$ cat src/rtl/mips_bus_mem_ctrl_if.sv
// CPU-side bus of the MIPS memory controller: request, byte lanes, stall and read return.
interface mips_bus_mem_ctrl_if;
   logic [31:0] address;
   logic        read;
   logic        write;
   logic [31:0] writedata;
   logic [3:0]  byteenable;
   logic        waitrequest;
   logic [31:0] readdata;

   modport master (
      output address, read, write, writedata, byteenable,
      input  waitrequest, readdata
   );

   modport slave (
      input  address, read, write, writedata, byteenable,
      output waitrequest, readdata
   );
endinterface

$ cat src/rtl/mips_bus_mem_ctrl.sv
// Bridges a stalling MIPS CPU bus onto separate stack and program RAMs, with optional
// wait states, read-modify-write for partial stores and a saturating bad-request counter.
module mips_bus_mem_ctrl #(
   parameter int unsigned WAIT_STATES  = 1,
   parameter logic [31:0] PROG_BASE    = 32'hBFC0_0000,
   parameter int unsigned REGION_WORDS = 4096
) (
   input  logic               clk,
   input  logic               reset,
   mips_bus_mem_ctrl_if.slave bus,
   output logic [11:0]        stack_addr,
   output logic [11:0]        prog_addr,
   output logic               stack_read,
   output logic               stack_write,
   output logic               prog_read,
   output logic               prog_write,
   output logic [31:0]        ram_writedata,
   input  logic [31:0]        stack_readdata,
   input  logic [31:0]        prog_readdata,
   output logic [7:0]         err_count,
   output logic               busy
);

   localparam logic [32:0] REGION_BYTES = 33'(REGION_WORDS) << 2;
   localparam logic [32:0] PROG_LO      = {1'b0, PROG_BASE};
   localparam logic [32:0] PROG_HI      = PROG_LO + REGION_BYTES;
   localparam logic [3:0]  WAIT_INIT    = 4'(WAIT_STATES);

   typedef enum logic [2:0] {IDLE, WAIT, ACCESS, CAPTURE, MERGE, DONE} state_t;

   state_t      state;
   state_t      next_state;
   logic [3:0]  wait_cnt;
   logic [31:0] addr_q;
   logic [31:0] wdata_q;
   logic [3:0]  be_q;
   logic        op_read_q;
   logic        op_write_q;
   logic [31:0] merged_q;
   logic [31:0] readdata_q;
   logic [7:0]  err_q;

   logic        request;
   logic        in_stack;
   logic        in_prog;
   logic        bad_req;
   logic        full_write;
   logic        zero_write;
   logic        needs_read;
   logic        strobe_rd;
   logic        strobe_wr;
   logic [31:0] ram_rdata;
   logic [31:0] merge_word;

   assign request = bus.read | bus.write;

   // Decode always works from the latched request so the CPU may change its inputs mid-transfer.
   always_comb begin
      in_stack   = {1'b0, addr_q} < REGION_BYTES;
      in_prog    = ({1'b0, addr_q} >= PROG_LO) && ({1'b0, addr_q} < PROG_HI);
      bad_req    = (op_read_q & op_write_q) | ~(in_stack | in_prog);
      full_write = (be_q == 4'hF);
      zero_write = (be_q == 4'h0);
      needs_read = op_read_q | ~(full_write | zero_write);
      ram_rdata  = in_stack ? stack_readdata : prog_readdata;
      merge_word = ram_rdata;
      for (int i = 0; i < 4; i++) begin
         if (be_q[i]) begin
            merge_word[8*i +: 8] = wdata_q[8*i +: 8];
         end
      end
   end

   always_ff @(posedge clk or negedge reset) begin
      if (!reset) begin
         state <= IDLE;
      end else begin
         state <= next_state;
      end
   end

   always_comb begin
      next_state = state;
      strobe_rd  = 1'b0;
      strobe_wr  = 1'b0;
      case (state)
         IDLE: begin
            if (request) begin
               next_state = (WAIT_INIT != 4'd0) ? WAIT : ACCESS;
            end
         end
         WAIT: begin
            if (wait_cnt <= 4'd1) begin
               next_state = ACCESS;
            end
         end
         ACCESS: begin
            if (bad_req) begin
               next_state = DONE;
            end else if (needs_read) begin
               strobe_rd  = 1'b1;
               next_state = CAPTURE;
            end else begin
               strobe_wr  = full_write;
               next_state = DONE;
            end
         end
         CAPTURE: begin
            next_state = op_read_q ? DONE : MERGE;
         end
         MERGE: begin
            strobe_wr  = 1'b1;
            next_state = DONE;
         end
         DONE: begin
            next_state = IDLE;
         end
         default: begin
            next_state = IDLE;
         end
      endcase
   end

   // Request capture, wait countdown, error accounting and read/merge data registers.
   always_ff @(posedge clk or negedge reset) begin
      if (!reset) begin
         wait_cnt   <= 4'd0;
         addr_q     <= 32'd0;
         wdata_q    <= 32'd0;
         be_q       <= 4'd0;
         op_read_q  <= 1'b0;
         op_write_q <= 1'b0;
         merged_q   <= 32'd0;
         readdata_q <= 32'd0;
         err_q      <= 8'd0;
      end else begin
         case (state)
            IDLE: begin
               if (request) begin
                  addr_q     <= bus.address;
                  wdata_q    <= bus.writedata;
                  be_q       <= bus.byteenable;
                  op_read_q  <= bus.read;
                  op_write_q <= bus.write;
                  wait_cnt   <= WAIT_INIT;
               end
            end
            WAIT: begin
               if (wait_cnt != 4'd0) begin
                  wait_cnt <= wait_cnt - 4'd1;
               end
            end
            ACCESS: begin
               if (bad_req) begin
                  if (err_q != 8'hFF) begin
                     err_q <= err_q + 8'd1;
                  end
                  if (op_read_q) begin
                     readdata_q <= 32'd0;
                  end
               end
            end
            CAPTURE: begin
               if (op_read_q) begin
                  readdata_q <= ram_rdata;
               end else begin
                  merged_q <= merge_word;
               end
            end
            default: begin
            end
         endcase
      end
   end

   assign stack_read    = strobe_rd & in_stack;
   assign prog_read     = strobe_rd & in_prog;
   assign stack_write   = strobe_wr & in_stack;
   assign prog_write    = strobe_wr & in_prog;
   assign stack_addr    = addr_q[13:2];
   assign prog_addr     = addr_q[13:2];
   assign ram_writedata = (state == MERGE) ? merged_q : wdata_q;

   assign bus.waitrequest = request & (state != DONE);
   assign bus.readdata    = readdata_q;
   assign err_count       = err_q;
   assign busy            = (state != IDLE);

endmodule

$ cat src/flat_wrapper.sv
// flat-port wrapper written by rule: the top's interface ports become plain ports
module mips_bus_mem_ctrl_flat 
#(
   parameter int unsigned WAIT_STATES  = 1,
   parameter logic [31:0] PROG_BASE    = 32'hBFC0_0000,
   parameter int unsigned REGION_WORDS = 4096
)
  (clk, reset, stack_addr, prog_addr, stack_read, stack_write, prog_read, prog_write, ram_writedata, stack_readdata, prog_readdata, err_count, busy, bus_address, bus_read, bus_write, bus_writedata, bus_byteenable, bus_waitrequest, bus_readdata);
  mips_bus_mem_ctrl_if bus_i ();
  input  logic clk;
  input  logic reset;
  output logic [11:0] stack_addr;
  output logic [11:0] prog_addr;
  output logic stack_read;
  output logic stack_write;
  output logic prog_read;
  output logic prog_write;
  output logic [31:0] ram_writedata;
  input  logic [31:0] stack_readdata;
  input  logic [31:0] prog_readdata;
  output logic [7:0] err_count;
  output logic busy;
  input wire logic [$bits(bus_i.address)-1:0] bus_address;
  input wire logic [$bits(bus_i.read)-1:0] bus_read;
  input wire logic [$bits(bus_i.write)-1:0] bus_write;
  input wire logic [$bits(bus_i.writedata)-1:0] bus_writedata;
  input wire logic [$bits(bus_i.byteenable)-1:0] bus_byteenable;
  output wire logic [$bits(bus_i.waitrequest)-1:0] bus_waitrequest;
  output wire logic [$bits(bus_i.readdata)-1:0] bus_readdata;
  assign bus_i.address = bus_address;
  assign bus_i.read = bus_read;
  assign bus_i.write = bus_write;
  assign bus_i.writedata = bus_writedata;
  assign bus_i.byteenable = bus_byteenable;
  assign bus_waitrequest = bus_i.waitrequest;
  assign bus_readdata = bus_i.readdata;
  mips_bus_mem_ctrl #(.WAIT_STATES(WAIT_STATES), .PROG_BASE(PROG_BASE), .REGION_WORDS(REGION_WORDS)) u_core (.clk(clk), .reset(reset), .bus(bus_i), .stack_addr(stack_addr), .prog_addr(prog_addr), .stack_read(stack_read), .stack_write(stack_write), .prog_read(prog_read), .prog_write(prog_write), .ram_writedata(ram_writedata), .stack_readdata(stack_readdata), .prog_readdata(prog_readdata), .err_count(err_count), .busy(busy));
endmodule
$ cat config.mk
export PLATFORM = asap7
export DESIGN_NAME = mips_bus_mem_ctrl_flat
export DESIGN_NICKNAME = d
export VERILOG_FILES = /design/src/rtl/mips_bus_mem_ctrl_if.sv /design/src/rtl/mips_bus_mem_ctrl.sv /design/src/flat_wrapper.sv
export SDC_FILE = /design/constraint.sdc
export NUM_CORES = 1
export LEC_CHECK = 0
export BUFFER_PORTS_ARGS = -buffer_cell BUFx4_ASAP7_75t_R
export CORE_MARGIN = 1
export CORE_UTILIZATION = 30
export CORNER = TC
export DETAILED_ROUTE_END_ITERATION = 12
export GPL_ROUTABILITY_DRIVEN = 0
export PLACE_DENSITY = 0.57
export SYNTH_ARGS = -nofsm -noshare
export SYNTH_HDL_FRONTEND = slang
export SYNTH_SLANG_ARGS = --single-unit
export TNS_END_PERCENT = 100
$ cat constraint.sdc
# times in ps, capacitances in fF
create_clock -name clk -period 730 [get_ports clk]
set_input_delay 146 -clock clk [delete_from_list [all_inputs] [get_ports clk]]
set_output_delay 146 -clock clk [all_outputs]
set_load 2 [all_outputs]
Word level (Yosys, flattened, before mapping)

Cells that the tools add are included.

$add $sub $neg: 2
Mux-type cells: 25
Equal/unequal tests: 13
Reductions and logical operators: 13
Order comparisons: 4
Bitwise operators: 14

Operators with widths:

| kind                   | number |
|---|---|
| $mux W32               | 5 |
| $pmux W32 S2           | 1 |
| $ge A32 B32 Y1 const B | 1 |
| $lt A32 B15 Y1 const B | 1 |
| $lt A32 B32 Y1 const B | 1 |
| $mux W8                | 4 |
| $pmux W3 S5            | 1 |
| $mux W3                | 4 |
| $ne A2 B1 Y1 const B   | 6 |
| $add A8 B1 Y8 const B  | 1 |
| $mux W4                | 2 |
| $ne A8 B8 Y1 const B   | 1 |
| $pmux W4 S2            | 1 |
| $and A1 B1 Y1          | 6 |
| $eq A3 B2 Y1 const B   | 2 |
| $mux W1                | 6 |
| $reduce_and A2 Y1      | 3 |
| $reduce_and A3 Y1      | 2 |
| $or A1 B1 Y1           | 5 |
| $eq A4 B4 Y1 const B   | 1 |
| $le A4 B1 Y1 const B   | 1 |
| $logic_not A4 Y1       | 1 |
| $reduce_and A4 Y1      | 1 |
| $reduce_bool A2 Y1     | 2 |
| other kinds (10)       | 12 |

Register bits after elaboration: 149
Logic and storage cells: 81

Logic depth before layout (Yosys ltp)

Gate-level depths: netlist (run 1).

Word-level depth: 8
Mapped depth: 8

Worst setup path before layout (run 1)

Ideal clock, no wire load.

Kind: register -> output
From: register u_core.addr_q[27]
To: output port stack_read
Setup slack: 325.3 ps
Stages on the path, launching flop included: 8
Data required time: 584.0 ps
Data arrival time: 258.7 ps
Cell sequence: DFFASRHQNx1 > NAND2x1 > OR5x1 > BUFx6f > BUFx2 > NAND2x1 > AND4x1 > AND2x2

Word-level cells in the longest chain between the ends: 8
Elaborated cells on any way between the ends: 10
Those cells by class: 3 x order compare; 2 x mux; 4 x bitwise; 1 x reduce/logical

Ends and longest elaborated chain:

| element                                                 | RTL line                 | RTL |
|---|---|---|
| from (decl)                                             | mips_bus_mem_ctrl.sv:34  | `logic [31:0] addr_q;` |
| from (signal assigned)                                  | mips_bus_mem_ctrl.sv:140 | `addr_q <= bus.address;` |
| $ge A32 B32 Y1 / $lt A32 B32 Y1 (equally long branches) | mips_bus_mem_ctrl.sv:60  | `in_prog = ({1'b0, addr_q} >= PROG_LO) && ({1'b0, addr_q} < PROG_HI);` |
| $logic_and A1 B1 Y1                                     | mips_bus_mem_ctrl.sv:60  |  |
| $or A1 B1 Y1                                            | mips_bus_mem_ctrl.sv:61  | `bad_req = (op_read_q & op_write_q) \| ~(in_stack \| in_prog);` |
| $not A1 Y1                                              | mips_bus_mem_ctrl.sv:61  |  |
| $or A1 B1 Y1                                            | mips_bus_mem_ctrl.sv:61  |  |
| $mux W1                                                 | mips_bus_mem_ctrl.sv:98  | `if (bad_req) begin` |
| $mux W1                                                 | mips_bus_mem_ctrl.sv:86  | `case (state)` |
| $and A1 B1 Y1 *                                         | mips_bus_mem_ctrl.sv:176 | `assign stack_read = strobe_rd & in_stack;` |
| to (decl)                                               | flat_wrapper.sv:14       | `output logic stack_read;` |

Mark *: on every way between the ends. The rest lies on a longest branch, timed or not.

Worst setup path in the final report (run 1)

From: register u_core.state[0]
To: output port ram_writedata[2]

Word-level cells in the longest chain between the ends: 2

Ends and longest elaborated chain:

| element                | RTL line                 | RTL |
|---|---|---|
| from (decl)            | mips_bus_mem_ctrl.sv:31  | `state_t state;` |
| from (signal assigned) | mips_bus_mem_ctrl.sv:78  | `state <= next_state;` |
| $eq A3 B3 Y1           | mips_bus_mem_ctrl.sv:182 | `assign ram_writedata = (state == MERGE) ? merged_q : wdata_q;` |
| $mux W32               | mips_bus_mem_ctrl.sv:182 |  |
| to (decl)              | flat_wrapper.sv:18       | `output logic [31:0] ram_writedata;` |

No other way between the ends.

==> results of run 1 <==
-- layer usage --
metal	part of all wire	routed length, um
M7	0	0
M6	0	0
M5	0.049	144
M4	0.11	320
M3	0.45	1317
M2	0.40	1167
-- registers in the layout, summed over array words and instances, names as in the netlist, 3 cells and up --
| signal | count |
|---|---|
| u_core.err_count | 8 |
| u_core.wdata_q | 32 |
| u_core.merged_q | 32 |
| u_core.be_q | 4 |
| u_core.state | 3 |
| u_core.bus.readdata | 32 |
| u_core.addr_q | 30 |
| u_core.wait_cnt | 4 |
-- Yosys cell counts (3+ instances only) --
library cell	n	area share
NOR2x1	75	0.057
OR3x1	13	0.0099
OR4x1	6	0.0054
INVx1	65	0.025
BUFx3	6	0.0046
AOI221x1	32	0.057
OAI22x1	32	0.041
AOI211x1	3	0.0046
NAND2x1	10	0.0076
BUFx12f	3	0.0069
OAI21x1	3	0.0031
AND3x1	41	0.031
BUFx2	60	0.038
AND2x2	41	0.031
OA21x2	35	0.031
AO21x1	74	0.057
OR2x2	7	0.0054
XNOR2x2	7	0.0098
AOI21x1	67	0.068
DFFASRHQNx1	147	0.49
AND4x1	5	0.0045
-- cell usage in the layout (no fill, tap or decap), types with 3 or more instances in the layout --
master	instances
AND2x2	41
AND3x1	41
AND4x1	5
AO21x1	74
AOI211x1	3
AOI21x1	67
AOI221x1	32
BUFx10	18
BUFx3	9
BUFx4	236
DFFASRHQNx1	147
INVx1	65
INVx3	4
INVx5	3
NAND2x1	10
NOR2x1	75
OA21x2	35
OAI21x1	3
OAI22x1	32
OR2x2	7
OR3x1	13
OR4x1	6
TIEHIx1	147
XNOR2x2	7
-- power breakdown --
part	leakage [nW]	internal, mW	switching (mW)	total, mW
Sequential	25.3	0.396	0.108	0.505
Clock	6.99	0.120	0.100	0.220
Combinational	72.1	0.313	0.297	0.610
Total	104	0.829	0.505	1.33
-- path summary, 6_finish.rpt --
| path | from | to | slack [ps] | depth (start not counted) |
|---|---|---|---|---|
| max | u_core.state[0] | ram_writedata[2] | 102 | 5 |
| min | u_core.bus.readdata[12] | u_core.bus.readdata[12] | 56 | 1 |
| max reg2reg | u_core.state[0] | u_core.merged_q[9] | 327 | 5 |
| min reg2reg | u_core.bus.readdata[12] | u_core.bus.readdata[12] | 56 | 1 |
| max in group asynchronous | reset | u_core.op_write_q | 501 | 2 |
| min in group asynchronous | reset | u_core.wdata_q[16] | 70 | 1 |
-- kinds of logic after synthesis --
group | count (synthesis) | synth area share
XOR/XNOR | 7 | 0.009809
flip-flops | 147 | 0.4869
AO/OA/AOI/OAI | 248 | 0.2636
buffers and inverters | 137 | 0.07758
other | 1 | 0.0003822
AND/OR/NAND/NOR | 206 | 0.1618
-- layout make-up --
type / count / area (um2)
Fill cell: 1909 / 229.7
Sequential cell: 147 / 55.72
Multi-Input combinational cell: 461 / 49.81
Timing Repair Buffer: 246 / 25.06
Tie cell: 147 / 6.430
Tap cell: 144 / 4.199
Clock buffer: 21 / 4.024
Inverter: 66 / 2.901
Clock inverter: 10 / 1.094
==> summary.txt, run 1 <==
Worst setup path
  • Worst EP arrival: slightly below 500 ps
  • Crit Path Max Fanout: 17
  • Startpoint types: flip-flop
  • Endpoint class of the critical path: primary output
  • Crit Path Category: reg -> out
  • Critical path's largest stage delay: 107 ps
  • Slowest-stage cell, CP: OR3x1
  • Buf/Inv on CP: 3
  • Critical path cell sequence: INVx1 -> OR3x1 -> BUFx3 -> AOI21x1 -> BUFx4
  • Worst EP required: ~580 ps
  • Critical path's top delay family: buffers and inverters

GRT
  • M4 GRT Util: 0.03812
  • Grt peak-use layer: M2
  • GRT overflow: 0
  • Grt M2 use: 0.1803
  • Largest net degree at the start of global routing: 87
  • Number of global-route vias before repair: 7981
  • Overall routing resource usage: 0.07861
  • GR Layer Usage M3: 0.1438
  • First-pass GRT wire length: 4491 um

Floorplanning
  • Core Area: about 380 um2
  • Cell Rows: 72
  • I/O Pins: ~240
  • DIE WIDTH: around 22 um
  • Starting Density: 0.3020
  • Die area: ~460 um2
  • Die Ht: roughly 22 um

Final layout
  • Share of cells above drive strength 1: 0.3379
  • Post-route cell area: between 100 and 150 um2
  • Fin util: 0.3938
  • Final nets: between 1k and 1.5k
  • Post-Layout Cell Count: 1242
  • Ant diodes: 0
  • P&R area growth vs syn: 30.40%

Timing
  • Final Slew Violations: 0
  • Fin. Hold Viols: 0
  • Period Utilization, post-route: 0.8603
  • Worst setup margin: roughly 100 ps
  • Achievable frequency: about 1600 MHz
  • Min Clock Period, post-route: between 600 and 700 ps
  • RSZ-0062 raised after global routing: false
  • Worst-Margin Slew: between 200 and 300 ps
  • Setup TNS Final: 0 ps
  • Slew HR: 0.1677
  • Final setup vio count: 0
  • Final clock skew: 5.098 ps
  • Hold_ws: 56.24 ps

Route
  • DRT Wirelength: 2949 um
  • WL/cell: approximately 2.4 um
  • DR vias/cell: ~6.7
  • First-pass detailed-route iteration total: 3
  • DRC errors left: 0
  • Initial drt markers: 169
  • DR vias: between 8k and 9k
  • Final ANT Viol Nets: 0

Power
  • Tot Pwr: 1.334 mW
  • IR drop worst, VDD: roughly 2000 uV
  • PwrDens: 8940 nW/um2
  • P_leak: approximately 100 nW

Yosys
  • Ys Warns: 1
  • #FFs+latches synth: around 150
  • Sequential area share after synthesis: 0.4869
  • Ys async rst share: 1.000
  • Number of library cell types mapped by synthesis: 32
  • Post-Syn Instances: about 750
  • Top FF cell, synth: DFFASRHQNx1
  • Post-Syn Area per Cell: ~0.15 um2
  • Syn Std Cell Area: 114.5 um2

Clock tree
  • Reg clk slew, reported paths: around 16 ps
  • Post-CTS Resized: 0
  • CTS Hold Bufs: 0
  • Post-CTS setup repair buffer count: 0
  • Number of CTS-inserted buffers: 17
  • CTS sink cnt: about 150
  • CTS tree: built
  • H-tree levels: 4
  • CTS max path bufs: 2
  • Clk Latency, worst-skew pair: 86 ps
  • Root buf cell: BUFx4

Placed design
  • Post-placement cell count: about 1.2k
  • Placed cell areas: approximately 140 um2
  • IO buf count: about 240
  • Post-place setup slack: approximately 190 ps
  • Dpl hpwl: around 2100 um

Job
  • MaxCap Viol Count: 0

Status
  • Status: complete, no violations

Hold path
  • HP Class: reg -> reg
Power figures use the tool's default switching activity.
==> run 2: changes to the inputs <==
- CORE_UTILIZATION: 30 -> 48
- PLACE_DENSITY: 0.57 -> 0.76
==> summary.txt, run 2 (same netlist as run 1, synthesis figures left out) <==
GRT
  • Overall routing resource usage: 0.1046 (was 0.07861)
  • Largest net degree at the start of global routing: 104 (was 87)
  • First-pass GRT wire length: 4060 um (was 4491 um)
  • GRT overflow: 0 (unchanged)
  • Number of global-route vias before repair: 7849 (was 7981)

Clock tree
  • Post-CTS setup repair buffer count: 0 (unchanged)
  • Root buf cell: BUFx4 (unchanged)
  • Reg clk slew, reported paths: 16 ps (about the same)
  • Clk Latency, worst-skew pair: 84 ps (was 86 ps)
  • CTS max path bufs: 2 (unchanged)
  • Number of CTS-inserted buffers: 17 (unchanged)
  • H-tree levels: 4 (unchanged)
  • CTS Hold Bufs: 0 (unchanged)
  • CTS sink cnt: 147 (unchanged)
  • CTS tree: built (unchanged)
  • Post-CTS Resized: 0 (unchanged)

Power
  • PwrDens: 8947 nW/um2 (was 8940 nW/um2)
  • Power share of the clock group: 0.158 (was 0.165)
  • P_int: 0.8254 mW (was 0.8291 mW)
  • Switching portion of total power: 0.3750 (was 0.3785)
  • P_leak: 103.7 nW (was 104.4 nW)
  • Gate power share: 0.459 (was 0.457)
  • IR drop worst, VDD: 2655 uV (was 2004 uV)
  • Sw Pwr: 0.4952 mW (was 0.5050 mW)
  • Tot Pwr: 1.321 mW (was 1.334 mW)
  • Sequential power share: 0.383 (was 0.378)

Timing
  • Period Utilization, post-route: 0.8377 (was 0.8603)
  • Final clock skew: 6.076 ps (was 5.098 ps)
  • Achievable frequency: 1635 MHz (was 1592 MHz)
  • Setup TNS Final: 0 ps (unchanged)
  • Slew HR: 0.1252 (was 0.1677)
  • Final setup vio count: 0 (unchanged)
  • Fin. Hold Viols: 0 (unchanged)
  • Final Slew Violations: 0 (unchanged)
  • Worst-Margin Slew: 279.9 ps (was 266.3 ps)
  • Min Clock Period, post-route: 611.5 ps (was 628.0 ps)
  • Hold_ws: 56.36 ps (was 56.24 ps)
  • RSZ-0062 raised after global routing: false (unchanged)

Floorplanning
  • Core Area: 232.7 um2 (was 379.0 um2)
  • Die area: 304.2 um2 (was 463.6 um2)
  • DIE WIDTH: 17.44 um (was 21.53 um)
  • Cell Rows: 56 (was 72)
  • Starting Density: 0.4919 (was 0.3020)
  • Die Ht: 17.44 um (was 21.53 um)
  • I/O Pins: 238 (unchanged)

Worst setup path
  • Endpoint class of the critical path: primary output (unchanged)
  • Worst EP required: 584 ps (about the same)
  • Crit Path Max Fanout: 19 (was 17)
  • Worst EP arrival: 466 ps (was 482 ps)
  • Crit Path Category: reg -> out (unchanged)
  • Startpoint types: flip-flop (unchanged)

Route
  • DRC errors left: 0 (unchanged)
  • DR vias: 8366 (was 8369)
  • Routed length on M2: 958 um (was 1167 um)
  • M3 wire length: 1190 um (was 1317 um)
  • DR vias/cell: 6.943 (was 6.738)
  • Wire length on M4: 342 um (was 320 um)
  • First-pass detailed-route iteration total: 3 (unchanged)
  • DRT Wirelength: 2612 um (was 2949 um)
  • Final ANT Viol Nets: 0 (unchanged)
  • Initial drt markers: 155 (was 169)
  • WL/cell: 2.168 um (was 2.374 um)

Final layout
  • Ant diodes: 0 (unchanged)
  • P&R area growth vs syn: 28.98% (was 30.40%)
  • Commonest cells after routing, fill and taps aside: BUFx4, DFFASRHQNx1, TIEHIx1 (unchanged)
  • Post-Layout Cell Count: 1205 (was 1242)
  • Final nets: 1220 (was 1222)
  • Commonest non-fill, non-tap cell in the layout: BUFx4 (unchanged)
  • Share of cells above drive strength 1: 0.3349 (was 0.3379)

Job
  • MaxCap Viol Count: 0 (unchanged)

Status
  • Status: complete, no violations (unchanged)

Placed design
  • Dpl hpwl: 1902 um (was 2097 um)
  • Post-placement cell count: 1177 (was 1211)
  • IO buf count: 235 (unchanged)

Hold path
  • HP Class: reg -> reg (unchanged)
## run 2: power by group through the flow
stage,Clock (mW),Sequential [mW],Combinational [mW]
2_1_floorplan,0,0.493,0.435
3_3_place_gp,0,0.509,0.602
3_5_place_dp,0,0.510,0.608
4_1_cts,0.211,0.505,0.609
5_1_grt,0.218,0.513,0.636
6_report,0.209,0.506,0.606
## run 2: worst paths after layout
path	startpoint	endpoint	slack [ps]	depth (start not counted)
min in group asynchronous	reset	u_core.addr_q[8]	102	1
worst min-delay path	u_core.bus.readdata[10]	u_core.bus.readdata[10]	56	1
worst max register to register	u_core.state[0]	u_core.wdata_q[25]	278	6
worst min register to register	u_core.bus.readdata[10]	u_core.bus.readdata[10]	56	1
max in group asynchronous	reset	u_core.bus.readdata[2]	460	2
worst max-delay path	u_core.state[0]	ram_writedata[0]	118	5
## run 2: area by class of cell
cell class	count	area, um2
Clock inverter	8	0.6561
Timing Repair Buffer	244	24.89
Clock buffer	20	3.951
Tie cell	147	6.430
Fill cell	1214	85.07
Tap cell	112	3.266
Multi-Input combinational cell	461	49.81
Sequential cell	147	55.72
Inverter	66	2.901
## run 2: per-stage QoR
stage          setup slack [ps]  area, um2  utilization
2_1_floorplan             325.3      120.8            -
3_3_place_gp              211.2      143.0       0.6146
3_5_place_dp              210.2      143.0       0.6146
4_1_cts                   118.9      147.6       0.6344
5_1_grt                   104.8      147.6       0.6344
6_report                  118.5      147.6       0.6344
## run 2: per-layer routing
layer	share of wire	track usage	vias up
M1	-	-	3077
M2	0.37	0.2417	4615
M3	0.46	0.1951	548
M4	0.13	0.04950	126
M5	0.046	0.03262	0
M6	0	0	0
M7	0	0	-
## run 2: critical path: stages (launching register included)
cell and delay (ps):
DFFASRHQNx1 102, INVx1 49, OR3x1 100, BUFx3 71
AOI21x1 25, BUFx4 31
==> run 3: changes to the inputs <==
- PLACE_DENSITY: 0.76 -> 0.79
- clock period: 730 -> 500 ps (I/O delays scaled with it)
==> summary.txt, run 3 (same netlist as run 1, synthesis figures left out) <==
Timing
  • Period Utilization, post-route: 0.9654
  • Setup TNS Final: 0 ps (unchanged)
  • Slew HR: 0.1418 (was 0.1252)
  • Hold_ws: 25.25 ps (was 56.36 ps)
  • Final clock skew: 5.943 ps (was 6.076 ps)
  • Min Clock Period, post-route: 482.7 ps
  • Achievable frequency: between 2000 and 2500 MHz
  • RSZ-0062 raised after global routing: false (unchanged)
  • Worst-Margin Slew: 274.6 ps (was 279.9 ps)
  • Final Slew Violations: 0 (unchanged)
  • Final setup vio count: 0 (unchanged)
  • Fin. Hold Viols: 0 (unchanged)

Clock tree
  • Clk Latency, worst-skew pair: 84 ps (about the same)
  • Reg clk slew, reported paths: 18 ps (was 16 ps)
  • Root buf cell: BUFx4 (unchanged)
  • CTS Hold Bufs: 0 (unchanged)
  • Post-CTS Resized: 0 (unchanged)
  • Number of CTS-inserted buffers: 17 (unchanged)
  • Post-CTS setup repair buffer count: 0 (unchanged)
  • CTS sink cnt: 147 (unchanged)
  • CTS tree: built (unchanged)
  • CTS max path bufs: 2 (unchanged)
  • H-tree levels: 4 (unchanged)

Final layout
  • Commonest cells after routing, fill and taps aside: BUFx4, DFFASRHQNx1, TIEHIx1 (unchanged)
  • Fin util: 0.6429 (was 0.6344)
  • Post-route cell area: 149.6 um2 (was 147.6 um2)
  • Share of cells above drive strength 1: 0.3433 (was 0.3349)
  • Ant diodes: 0 (unchanged)
  • P&R area growth vs syn: 30.71% (was 28.98%)
  • Commonest non-fill, non-tap cell in the layout: BUFx4 (unchanged)
  • Final nets: 1230 (was 1220)

Worst setup path
  • R2R Setup Slk: 112 ps (was 278 ps)
  • Crit Path Category: reg -> out (unchanged)
  • Endpoint class of the critical path: primary output (unchanged)
  • Startpoint types: flip-flop (unchanged)
  • Worst EP arrival: 383 ps (was 466 ps)
  • Slowest-stage cell, CP: DFFASRHQNx1 (unchanged)
  • Critical path cell sequence: INVx1 -> AND3x1 -> BUFx6f -> AND2x2 -> AOI21x1 -> BUFx4 (was INVx1 -> OR3x1 -> BUFx3 -> AOI21x1 -> BUFx4)
  • Crit Path Max Fanout: 22 (was 19)
  • Critical path's top delay family: buffers and inverters (unchanged)
  • Critical path's largest stage delay: 82 ps (was 102 ps)
  • Worst EP required: 400 ps (was 584 ps)
  • Buf/Inv on CP: 3 (unchanged)

Route
  • DRC errors left: 0 (unchanged)
  • DRT Wirelength: 2611 um (was 2612 um)
  • WL/cell: 2.142 um (was 2.168 um)
  • First-pass detailed-route iteration total: 4 (was 3)
  • DR vias: 8457 (was 8366)
  • Initial drt markers: 154 (was 155)
  • DR vias/cell: 6.938 (was 6.943)
  • Final ANT Viol Nets: 0 (unchanged)

GRT
  • Number of global-route vias before repair: 7918 (was 7849)
  • Largest net degree at the start of global routing: 81 (was 104)
  • GRT overflow: 0 (unchanged)
  • First-pass GRT wire length: 4109 um (was 4060 um)
  • Overall routing resource usage: 0.1053 (was 0.1046)

Floorplanning
  • Die area: 304.2 um2 (unchanged)
  • I/O Pins: 238 (unchanged)
  • DIE WIDTH: 17.44 um (unchanged)
  • Starting Density: 0.4919 (unchanged)
  • Die Ht: 17.44 um (unchanged)
  • Core Area: 232.7 um2 (unchanged)
  • Cell Rows: 56 (unchanged)

Power
  • IR drop worst, VDD: 4966 uV (was 2655 uV)
  • PwrDens: 13100 nW/um2 (was 8947 nW/um2)
  • P_leak: 106.2 nW (was 103.7 nW)
  • Tot Pwr: 1.960 mW (was 1.321 mW)

Hold path
  • HP Class: in -> async (was reg -> reg)

Placed design
  • IO buf count: 235 (unchanged)
  • Dpl hpwl: 1954 um (was 1902 um)
  • Placed cell areas: 144.1 um2 (was 143.0 um2)

Job
  • MaxCap Viol Count: 0 (unchanged)

Status
  • Status: complete, no violations (unchanged)
run 3: cell count changes in the layout (fill, tap and decap cells not counted), sizes merged:
| cell | delta |
|---|---|
| BUF | +11 |
| INV | +1 |
| CKINVDC | +2 |
run 3: final timing paths:
path / from / end / cells past startpoint
min reg2reg: u_core.bus.readdata[11] / u_core.bus.readdata[11] / 1
max in group asynchronous: reset / u_core.bus.readdata[5] / 2
min: reset / u_core.addr_q[6] / 1
max: u_core.state[2] / ram_writedata[9] / 6
min in group clk: bus_address[9] / u_core.addr_q[9] / 2
max reg2reg: u_core.state[0] / u_core.wdata_q[16] / 7
run 3: per-stage QoR:
step | setup slack, ps | instances
2_1_floorplan | 141.3 | 892
3_3_place_gp | 109.6 | 1187
3_5_place_dp | 109.5 | 1187
4_1_cts | 17.66 | 1219
5_1_grt | 2.156 | 1219
6_report | 17.28 | 1219
run 3: report_power, final:
part	switching, mW	leakage (nW)	internal [mW]	total [mW]
sequential	0.156	25.3	0.578	0.734
clock	0.150	7.29	0.176	0.326
combinational	0.436	73.6	0.463	0.899
run 3: cell type report:
cell class,count,area (um2)
clock inverters,11,1.545
tie cells,147,6.430
repair buffers,254,25.94
well taps,112,3.266
fillers,1202,83.09
multi-input cells,461,49.81
flip-flops and latches,147,55.72
clock buffers,21,3.995
inverters,66,2.901
run 3: routing by layer:
layer	wire length, um	part of all wire	vias up	track usage
M1	-	-	3101	-
M2	935	0.36	4632	0.2418
M3	1209	0.46	603	0.1973
M4	350	0.13	121	0.05196
M5	115	0.044	0	0.03089
M6	0	0	0	0
M7	0	0	-	0
